<file path="config.mk">
export PLATFORM = ihp-sg13g2
export DESIGN_NAME = display_sequencer_flat
export DESIGN_NICKNAME = d
export VERILOG_FILES = /design/src/rtl/display_pkg.sv /design/src/rtl/display_sequencer_if.sv /design/src/rtl/hold_timer.sv /design/src/rtl/display_sequencer.sv /design/src/flat_wrapper.sv
export SDC_FILE = /design/constraint.sdc
export NUM_CORES = 1
export LEC_CHECK = 0
export ABC_AREA = 1
export BUFFER_PORTS_ARGS = -buffer_cell sg13g2_buf_2
export CAP_MARGIN = 20
export CORE_MARGIN = 20
export CORE_UTILIZATION = 57
export DETAILED_ROUTE_END_ITERATION = 12
export GPL_TIMING_DRIVEN = 0
export MAX_ROUTING_LAYER = Metal4
export PLACE_DENSITY = 0.81
export SYNTH_ARGS = -nofsm -noshare
export SYNTH_HDL_FRONTEND = slang
export SYNTH_SLANG_ARGS = --single-unit
export TNS_END_PERCENT = 5
</file>
<file path="constraint.sdc">
create_clock -name clk -period 1.44 [get_ports clk]
set_clock_uncertainty 0.1 [all_clocks]
set_input_delay 0.216 -clock clk [delete_from_list [all_inputs] [get_ports clk]]
set_output_delay 0.216 -clock clk [all_outputs]
set_load 0.02 [all_outputs]
</file>
<file path="src/rtl/display_pkg.sv">
// ============================================================================
// display_pkg : shared state encoding, default sizes and width helper
// Rev 1.0
// ============================================================================
`default_nettype none

package display_pkg;

  typedef enum logic [1:0] {
    IDLE = 2'd0,
    SHOW = 2'd1,
    FIN  = 2'd2
  } state_e;

  localparam int DEF_NUM_W    = 4;
  localparam int DEF_NUM_N    = 4;
  localparam int DEF_HOLD_CYC = 700;

  // Counter/index width for a range of n values, never narrower than 1 bit.
  function automatic int width_of(input int n);
    return (n > 1) ? $clog2(n) : 1;
  endfunction

endpackage

`default_nettype wire

</file>
<file path="src/rtl/display_sequencer_if.sv">
// ============================================================================
// display_sequencer_if : request/data/status bundle of the display sequencer
// Rev 1.0   (repeat_en present only when DISPLAY_SEQ_REPEAT_EN is defined)
// ============================================================================
`default_nettype none

interface display_sequencer_if
  import display_pkg::*;
#(
  parameter int NUM_W = DEF_NUM_W,
  parameter int NUM_N = DEF_NUM_N
);

  logic                   start_display;
  logic                   rev;
  logic [NUM_N*NUM_W-1:0] sorted_num;
`ifdef DISPLAY_SEQ_REPEAT_EN
  logic                   repeat_en;
`endif
  logic [NUM_W-1:0]       partE;
  logic                   partE_valid;
  logic                   busy;
  logic                   done;

  modport master (
`ifdef DISPLAY_SEQ_REPEAT_EN
    output repeat_en,
`endif
    output start_display, rev, sorted_num,
    input  partE, partE_valid, busy, done
  );

  modport slave (
`ifdef DISPLAY_SEQ_REPEAT_EN
    input  repeat_en,
`endif
    input  start_display, rev, sorted_num,
    output partE, partE_valid, busy, done
  );

endinterface

`default_nettype wire

</file>
<file path="src/rtl/hold_timer.sv">
// ============================================================================
// hold_timer : counts 0..HOLD_CYC-1 while enabled, flags the last count
// Rev 1.0
// ============================================================================
`default_nettype none

module hold_timer
  import display_pkg::*;
#(
  parameter int HOLD_CYC = DEF_HOLD_CYC
) (
  input  logic clk,
  input  logic rst_n,
  input  logic clr,
  input  logic en,
  output logic expire
);

  localparam int            CW       = width_of(HOLD_CYC);
  localparam logic [CW-1:0] CNT_LAST = CW'(HOLD_CYC - 1);

  logic [CW-1:0] cnt_q;
  logic [CW-1:0] cnt_d;

  // Self-wrapping at the last count, so the next entry starts from zero.
  always_comb begin
    cnt_d = cnt_q;
    if (clr) begin
      cnt_d = '0;
    end else if (en) begin
      cnt_d = (cnt_q == CNT_LAST) ? '0 : cnt_q + 1'b1;
    end
  end

  always_ff @(posedge clk) begin
    if (!rst_n) begin
      cnt_q <= '0;
    end else begin
      cnt_q <= cnt_d;
    end
  end

  assign expire = en && (cnt_q == CNT_LAST);

endmodule

`default_nettype wire

</file>
<file path="src/rtl/display_sequencer.sv">
// ============================================================================
// display_sequencer : shows a captured frame one entry at a time, HOLD_CYC each
// Rev 1.0   Optional: DISPLAY_SEQ_REPEAT_EN adds repeat_en (continuous wrap)
// ============================================================================
`default_nettype none

module display_sequencer
  import display_pkg::*;
#(
  parameter int NUM_W    = DEF_NUM_W,
  parameter int NUM_N    = DEF_NUM_N,
  parameter int HOLD_CYC = DEF_HOLD_CYC
) (
  input  logic               clk,
  input  logic               rst_n,
  display_sequencer_if.slave bus
);

  localparam int            IW       = width_of(NUM_N);
  localparam logic [IW-1:0] IDX_LAST = IW'(NUM_N - 1);

  state_e                 state_q;
  logic [NUM_N*NUM_W-1:0] frame_q;
  logic                   rev_q;
  logic [IW-1:0]          idx_q;
  logic [NUM_W-1:0]       partE_q;
  logic                   partE_valid_q;
  logic                   busy_q;
  logic                   done_q;

  logic                   show_w;
  logic                   accept_w;
  logic                   expire_w;
  logic                   repeat_w;
  logic                   last_w;
  logic [IW-1:0]          start_idx_d;
  logic [IW-1:0]          idx_d;

  assign show_w   = (state_q == SHOW);
  assign accept_w = (state_q == IDLE) && bus.start_display;

`ifdef DISPLAY_SEQ_REPEAT_EN
  assign repeat_w = bus.repeat_en;
`else
  assign repeat_w = 1'b0;
`endif

  hold_timer #(
    .HOLD_CYC (HOLD_CYC)
  ) u_hold_timer (
    .clk    (clk),
    .rst_n  (rst_n),
    .clr    (accept_w),
    .en     (show_w),
    .expire (expire_w)
  );

  // Next index wraps to the first entry of the same order after the final one.
  always_comb begin
    start_idx_d = bus.rev ? IDX_LAST : '0;
    last_w      = rev_q ? (idx_q == '0) : (idx_q == IDX_LAST);
    if (last_w) begin
      idx_d = rev_q ? IDX_LAST : '0;
    end else begin
      idx_d = rev_q ? (idx_q - 1'b1) : (idx_q + 1'b1);
    end
  end

  always_ff @(posedge clk) begin
    if (!rst_n) begin
      state_q       <= IDLE;
      frame_q       <= '0;
      rev_q         <= 1'b0;
      idx_q         <= '0;
      partE_q       <= '0;
      partE_valid_q <= 1'b0;
      busy_q        <= 1'b0;
      done_q        <= 1'b0;
    end else begin
      case (state_q)
        IDLE: begin
          done_q <= 1'b0;
          if (bus.start_display) begin
            frame_q       <= bus.sorted_num;
            rev_q         <= bus.rev;
            idx_q         <= start_idx_d;
            partE_q       <= bus.sorted_num[int'(start_idx_d)*NUM_W +: NUM_W];
            partE_valid_q <= 1'b1;
            busy_q        <= 1'b1;
            state_q       <= SHOW;
          end
        end
        SHOW: begin
          if (expire_w) begin
            if (last_w && !repeat_w) begin
              partE_valid_q <= 1'b0;
              done_q        <= 1'b1;
              state_q       <= FIN;
            end else begin
              idx_q   <= idx_d;
              partE_q <= frame_q[int'(idx_d)*NUM_W +: NUM_W];
            end
          end
        end
        FIN: begin
          done_q  <= 1'b0;
          busy_q  <= 1'b0;
          state_q <= IDLE;
        end
        default: begin
          state_q <= IDLE;
        end
      endcase
    end
  end

  assign bus.partE       = partE_q;
  assign bus.partE_valid = partE_valid_q;
  assign bus.busy        = busy_q;
  assign bus.done        = done_q;

endmodule

`default_nettype wire

</file>
<file path="src/flat_wrapper.sv">
// flat-port wrapper written by rule: the top's interface ports become plain ports
module display_sequencer_flat import display_pkg::*;
#(
  parameter int NUM_W    = DEF_NUM_W,
  parameter int NUM_N    = DEF_NUM_N,
  parameter int HOLD_CYC = DEF_HOLD_CYC
)
  (clk, rst_n, bus_start_display, bus_rev, bus_sorted_num, bus_partE, bus_partE_valid, bus_busy, bus_done);
  display_sequencer_if #(.NUM_W(NUM_W), .NUM_N(NUM_N)) bus_i ();
  input  logic clk;
  input  logic rst_n;
  input wire logic [$bits(bus_i.start_display)-1:0] bus_start_display;
  input wire logic [$bits(bus_i.rev)-1:0] bus_rev;
  input wire logic [$bits(bus_i.sorted_num)-1:0] bus_sorted_num;
  output wire logic [$bits(bus_i.partE)-1:0] bus_partE;
  output wire logic [$bits(bus_i.partE_valid)-1:0] bus_partE_valid;
  output wire logic [$bits(bus_i.busy)-1:0] bus_busy;
  output wire logic [$bits(bus_i.done)-1:0] bus_done;
  assign bus_i.start_display = bus_start_display;
  assign bus_i.rev = bus_rev;
  assign bus_i.sorted_num = bus_sorted_num;
  assign bus_partE = bus_i.partE;
  assign bus_partE_valid = bus_i.partE_valid;
  assign bus_busy = bus_i.busy;
  assign bus_done = bus_i.done;
  display_sequencer #(.NUM_W(NUM_W), .NUM_N(NUM_N), .HOLD_CYC(HOLD_CYC)) u_core (.clk(clk), .rst_n(rst_n), .bus(bus_i));
endmodule
</file>
Word-level counts from Yosys, hierarchy flattened --
Cells that the tools add are included. Widths: inputs -> output; s select.
Storage, ports and cells: logic and storage cells 64, output and inout bits 7, flip-flop bits (word level) 38, input port bits 20
Operators by class: bitwise logic cells 1, add/sub/neg operators 3, equality and inequality tests 8, shift operators 2, reduce and logical (&&, ||, !) cells 15, muxes and demuxes 26
Operators by type and width (count):
- $shiftx 16x5->4 | 2
- $mux 2 | 10
- $mux 4 | 3
- $add 10x1->10 const B | 1
- $eq 10x10->1 const B | 1
- $mux 10 | 1
- $pmux 2 s2 | 2
- $pmux 4 s2 | 1
- $reduce_and 4->1 | 2
- $mux 1 | 6
- $pmux 1 s2 | 3
- $reduce_and 3->1 | 2
- $reduce_bool 2->1 | 3
- $eq 2x2->1 const B | 2
- $logic_not 2->1 | 2
- $ne 2x1->1 const B | 2
- $ne 2x2->1 const B | 2
- $reduce_and 2->1 | 2
- $reduce_or 2->1 | 2
- $add 2x1->2 const B | 1
- $eq 2x1->1 const B | 1
- $logic_and 1x1->1 | 2
- $sub 2x1->2 const B | 1
- $not 1->1 | 1

Logic depth before layout (Yosys ltp) --
depth in word-level cells 7, mapped depth 9

Cells and area by module --
Synthesis repeated with hierarchy kept, for this count alone.
Second synthesis, totals: cell total of the unflattened synthesis 255, area, all modules 3654.2 um2
Modules (own cells, without submodules):
- display_sequencer | area an instance 2696.2 um2, times used 1, cells each 186
- hold_timer | area an instance 958.0 um2, times used 1, cells each 69

Worst setup path before layout --
OpenSTA, ideal clock, no wires.
path kind register -> register, from register u_core.idx_q[0], to register u_core.partE_q[0], in the netlist u_core.bus.partE[0], data required time 1.215 ns, arrival time 0.836 ns, period minus slack after synthesis 1.061 ns, library setup time 0.125 ns, stages on the path, launching flop included 9, slack 0.379 ns, buffers on the path 0, cells stage by stage dfrbpq_1 > inv_2 > nand3_1 > nand2_1 > a21oi_1 > nand2_2 > nand2_1 > nor2b_1 > nor2_2
Between the ends: word-level cells in the longest chain between the ends 7
RTL lines:
- start, declared | RTL line display_sequencer.sv:25 | logic [IW-1:0] idx_q;
- start signal, assigned | RTL line display_sequencer.sv:86 | idx_q <= start_idx_d;
- start signal, assigned | RTL line display_sequencer.sv:100 | idx_q <= idx_d;
- $add 2x1->2, or another cell as far along | RTL line display_sequencer.sv:65 | idx_d = rev_q ? (idx_q - 1'b1) : (idx_q + 1'b1);
- $mux 2 or $mux 1 (tied branches) | RTL line display_sequencer.sv:65, display_sequencer.sv:61
- $mux 2 | RTL line display_sequencer.sv:62 | if (last_w) begin
- $shiftx 16x5->4 | RTL line display_sequencer.sv:101 | partE_q <= frame_q[int'(idx_d)*NUM_W +: NUM_W];
- $mux 4 | RTL line display_sequencer.sv:95 | if (last_w && !repeat_w) begin
- $mux 4 | RTL line display_sequencer.sv:94 | if (expire_w) begin
- $pmux 4 s2 | RTL line display_sequencer.sv:80 | case (state_q)
- end signal, assigned | RTL line display_sequencer.sv:87 | partE_q <= bus.sorted_num[int'(start_idx_d)*NUM_W +: NUM_W];
- end signal, assigned | RTL line display_sequencer.sv:101
- end, declared | RTL line display_sequencer.sv:26 | logic [NUM_W-1:0] partE_q;
Parallel ways exist; a longest one is shown, timed or not. The select of a mux whose other input is x is not followed. A chain may end at the register's enable or synchronous reset.

Worst setup path in the final report --
from register u_core.state_q[0], to register u_core.partE_q[3], in the netlist u_core.bus.partE[3]
Between the ends: word-level cells in the longest chain between the ends 4
RTL lines:
- start, declared | RTL line display_sequencer.sv:22 | state_e state_q;
- start signal, assigned | RTL line display_sequencer.sv:71 | state_q <= IDLE;
- start signal, assigned | RTL line display_sequencer.sv:90 | state_q <= SHOW;
- start signal, assigned | RTL line display_sequencer.sv:98 | state_q <= FIN;
- $eq 2x1->1 | RTL line display_sequencer.sv:39, display_sequencer.sv:80
- $logic_and 1x1->1 | RTL line hold_timer.sv:43 | assign expire = en && (cnt_q == CNT_LAST);
- $ne 2x1->1 (no line)
- $reduce_and 4->1 (no line)
Parallel ways exist; a longest one is shown, timed or not.

==> qor.txt <==
WL/cell = 19.0 um
Core Util, Final = 0.732
Final hold vios = 0
Antenna diode count = 0
Vias in the first global route = 1838
Most frequent cell after synthesis = dfrbpq_1
Global-route wire length before repair = 10400 um
Most used DFF post-synth = dfrbpq_1
Unique masters post-synth = 26
Placed Cells incl. Taps = 328
Skew-Pair Late Insertion Delay = 0.22 ns
TritonCTS Buffers = 9
CTS tree = built
Core area = 0.00602 sq mm
Compound-gate portion of the synthesized area = 0.153
Simple-Gate Fraction of Synth Area = 0.247
Required @ worst endpoint = 1.44 ns
Max FO, Critical Path = 8
Metal4 Usage GRT = 0
Initial Util = 0.610
Rows = 20
Avg Cell Area, Syn = 14.4 sq um
Final #Nets = 359
Setup TNS = 0 ns
Max incr delay on CP = 0.21 ns
Area delta synth->final = 20.0%
Outcome = finished clean
Final period util = 0.979
Crit path buf inv count = 5
Well Taps = 0
Finish-stage setup viols = 0
# H-tree levels = 3
Largest net degree at the start of global routing = 9
Final HPWL DP = 5230 um
GP Congestion = 0.576
LEAKAGE = 0.122 uW
Routed via count = 1775
Remaining global-route overflow = 0
Clk buf depth = 2
Die ar. = 0.0145 sq mm
Crit Path Category = reg -> reg
Largest family of logic cells by synthesized area = simple AND/OR/NAND/NOR gates
Synth area leader = dfrbpq_1
Die Height = 120 um
Slowest stage cell, crit path = dfrbpq_1
FF+latch count, synth = 38
Least-Margin Pin Slew = 0.245 ns
Port Buffers = 25
I/O pin total = 27
Fin cells = 339
Critical path's most frequent cell = nor2_2
Unrepaired setup endpoints after global routing = true
Design area = 0.00441 sq mm
Final WL = 6440 um
CTS Hold Bufs = 0
TritonRoute pass-1 iters = 4
Crit path time final = 1.41 ns
Pins over their fanout limit = 0
Remaining antenna violation count = 0
Initial antenna violation count = 0
Crit path DAT = 1.41 ns
XOR/XNOR share of the synthesized area = 0.0119
Sequential-to-total area share from yosys stat = 0.507
Max cap viols = 0
DP Area = 0.00425 sq mm
CP Launch Type = flip-flop
Synth warn = 1
Peak Freq = 0.709 GHz
Synth Instances = 255
Tot GR Track Use = 0.0902
Area contributors post-synth = dfrbpq_1 51%, a21oi_1 7.2%, o21ai_1 6.7%
Initial DRC Count = 60
Hold crit path type = in -> reg
Clock transition at path regs = 0.04 ns
Mapped Area = 0.00367 sq mm
GR Metal3 Demand/Resource = 0.0969
Synth cell count leaders = 38 x dfrbpq_1, 34 x inv_1, 31 x nand2_1
CP delay by family, top = buffers and inverters
Min Hold Slack = 0.0548 ns
DRC = 0
CP cell instances = inv_1 > nor2_2 > buf_4 > buf_2 > buf_2 > buf_4 > nand3_1 > nor2b_1 > nor2_2 > nor2b_1 > nor2_2
CTS Sinks = 38
DR vias/cell = 5.24
Yosys top cell area share = 0.507
Max IR drop VDD = 3.88 mV
Share of cells above drive strength 1 = 0.189
GRT Metal2 Usage = 0.171
Root buffer cell = buf_4
PD cells = 535 mW/mm^2
Die Wd = 120 um
GRT busiest layer = Metal2
Multiplexer area fraction after synthesis = 0
Crit. End Element = flip-flop
Max_slew headroom = 0.902
Slew Limit Fails = 0
==> cells in the final DEF (no fill, tap or decap), drive strengths merged <==
master and n:
buf 55, inv 39, dfrbpq 38, tiehi 38, nand2 34, a21oi 30
o21ai 27, nor2 27, nand3 19, nor2b 12, nor3 11, xnor2 2
and2 1, a22oi 1, a21o 1, a221oi 1, nand2b 1, nand4 1
xor2 1
==> power breakdown <==
part / internal [uW] / switching, uW
Clock: 233 / 233
Sequential: 1530 / 30.5
Combinational: 127 / 212
==> state kept, by name (all words and copies together), names as in the netlist <==
register	cells
u_core.frame_q	16
u_core.u_hold_timer.cnt_q	10
u_core.bus.partE	4
u_core.idx_q	2
u_core.state_q	2
u_core.bus.busy	1
u_core.bus.done	1
u_core.bus.partE_valid	1
u_core.rev_q	1
==> area by class of cell <==
| type | instances | area (sq um) |
|---|---|---|
| Sequential cell | 38 | 1860 |
| Fill cell | 285 | 1610 |
| Multi-Input combinational cell | 169 | 1520 |
| Timing Repair Buffer | 36 | 321 |
| Tie cell | 38 | 276 |
| Inverter | 37 | 207 |
| Clock buffer | 9 | 131 |
| Buffer | 10 | 87.1 |
| Clock inverter | 2 | 10.9 |
==> cell families after synthesis <==
group                  count (synthesis)
AND/OR/NAND/NOR                      106
XOR/XNOR                               3
other                                  1
flip-flops                            38
AO/OA/AOI/OAI                         60
buffers and inverters                 47
==> worst reg2reg max path, stage by stage (launching register included) <==
cell      delay [ns]
dfrbpq_1        0.21
inv_1           0.08
nor2_2          0.07
buf_4           0.11
buf_2           0.13
buf_2           0.12
buf_4           0.12
nand3_1         0.10
nor2b_1         0.08
nor2_2          0.05
nor2b_1         0.08
nor2_2          0.04
==> metrics by stage <==
| step | setup WS, ns | total power, uW |
|---|---|---|
| 6_report | 0.0300 | 2360 |
| 5_1_grt | -0.0244 | 2450 |
| 4_1_cts | 0.0393 | 2360 |
| 3_5_place_dp | -0.0940 | 1900 |
| 3_3_place_gp | 0.168 | 1880 |
| 2_1_floorplan | 0.379 | 1790 |
==> routing by layer <==
metal	share of wire	wire [um]
Metal2	0.55	3520
Metal3	0.42	2710
Metal4	0.031	202
Metal5	0	0
==> final timing paths <==
kind,startpoint,to,slack [ns],depth (start not counted)
worst min-delay path,bus_sorted_num[10],u_core.frame_q[10],0.05,3
worst max register to register,u_core.state_q[0],u_core.bus.partE[3],0.03,11
worst min register to register,u_core.bus.done,u_core.bus.done,0.20,2
worst max-delay path,u_core.state_q[0],u_core.bus.partE[3],0.03,11
==> repair_timing <==
action / 4_1_cts / 5_1_grt
endpoints found under the setup margin: 5 / 16
gates resized for setup: 3 / 4
setup buffers: 0 / 0
Power figures use the tool's default switching activity.
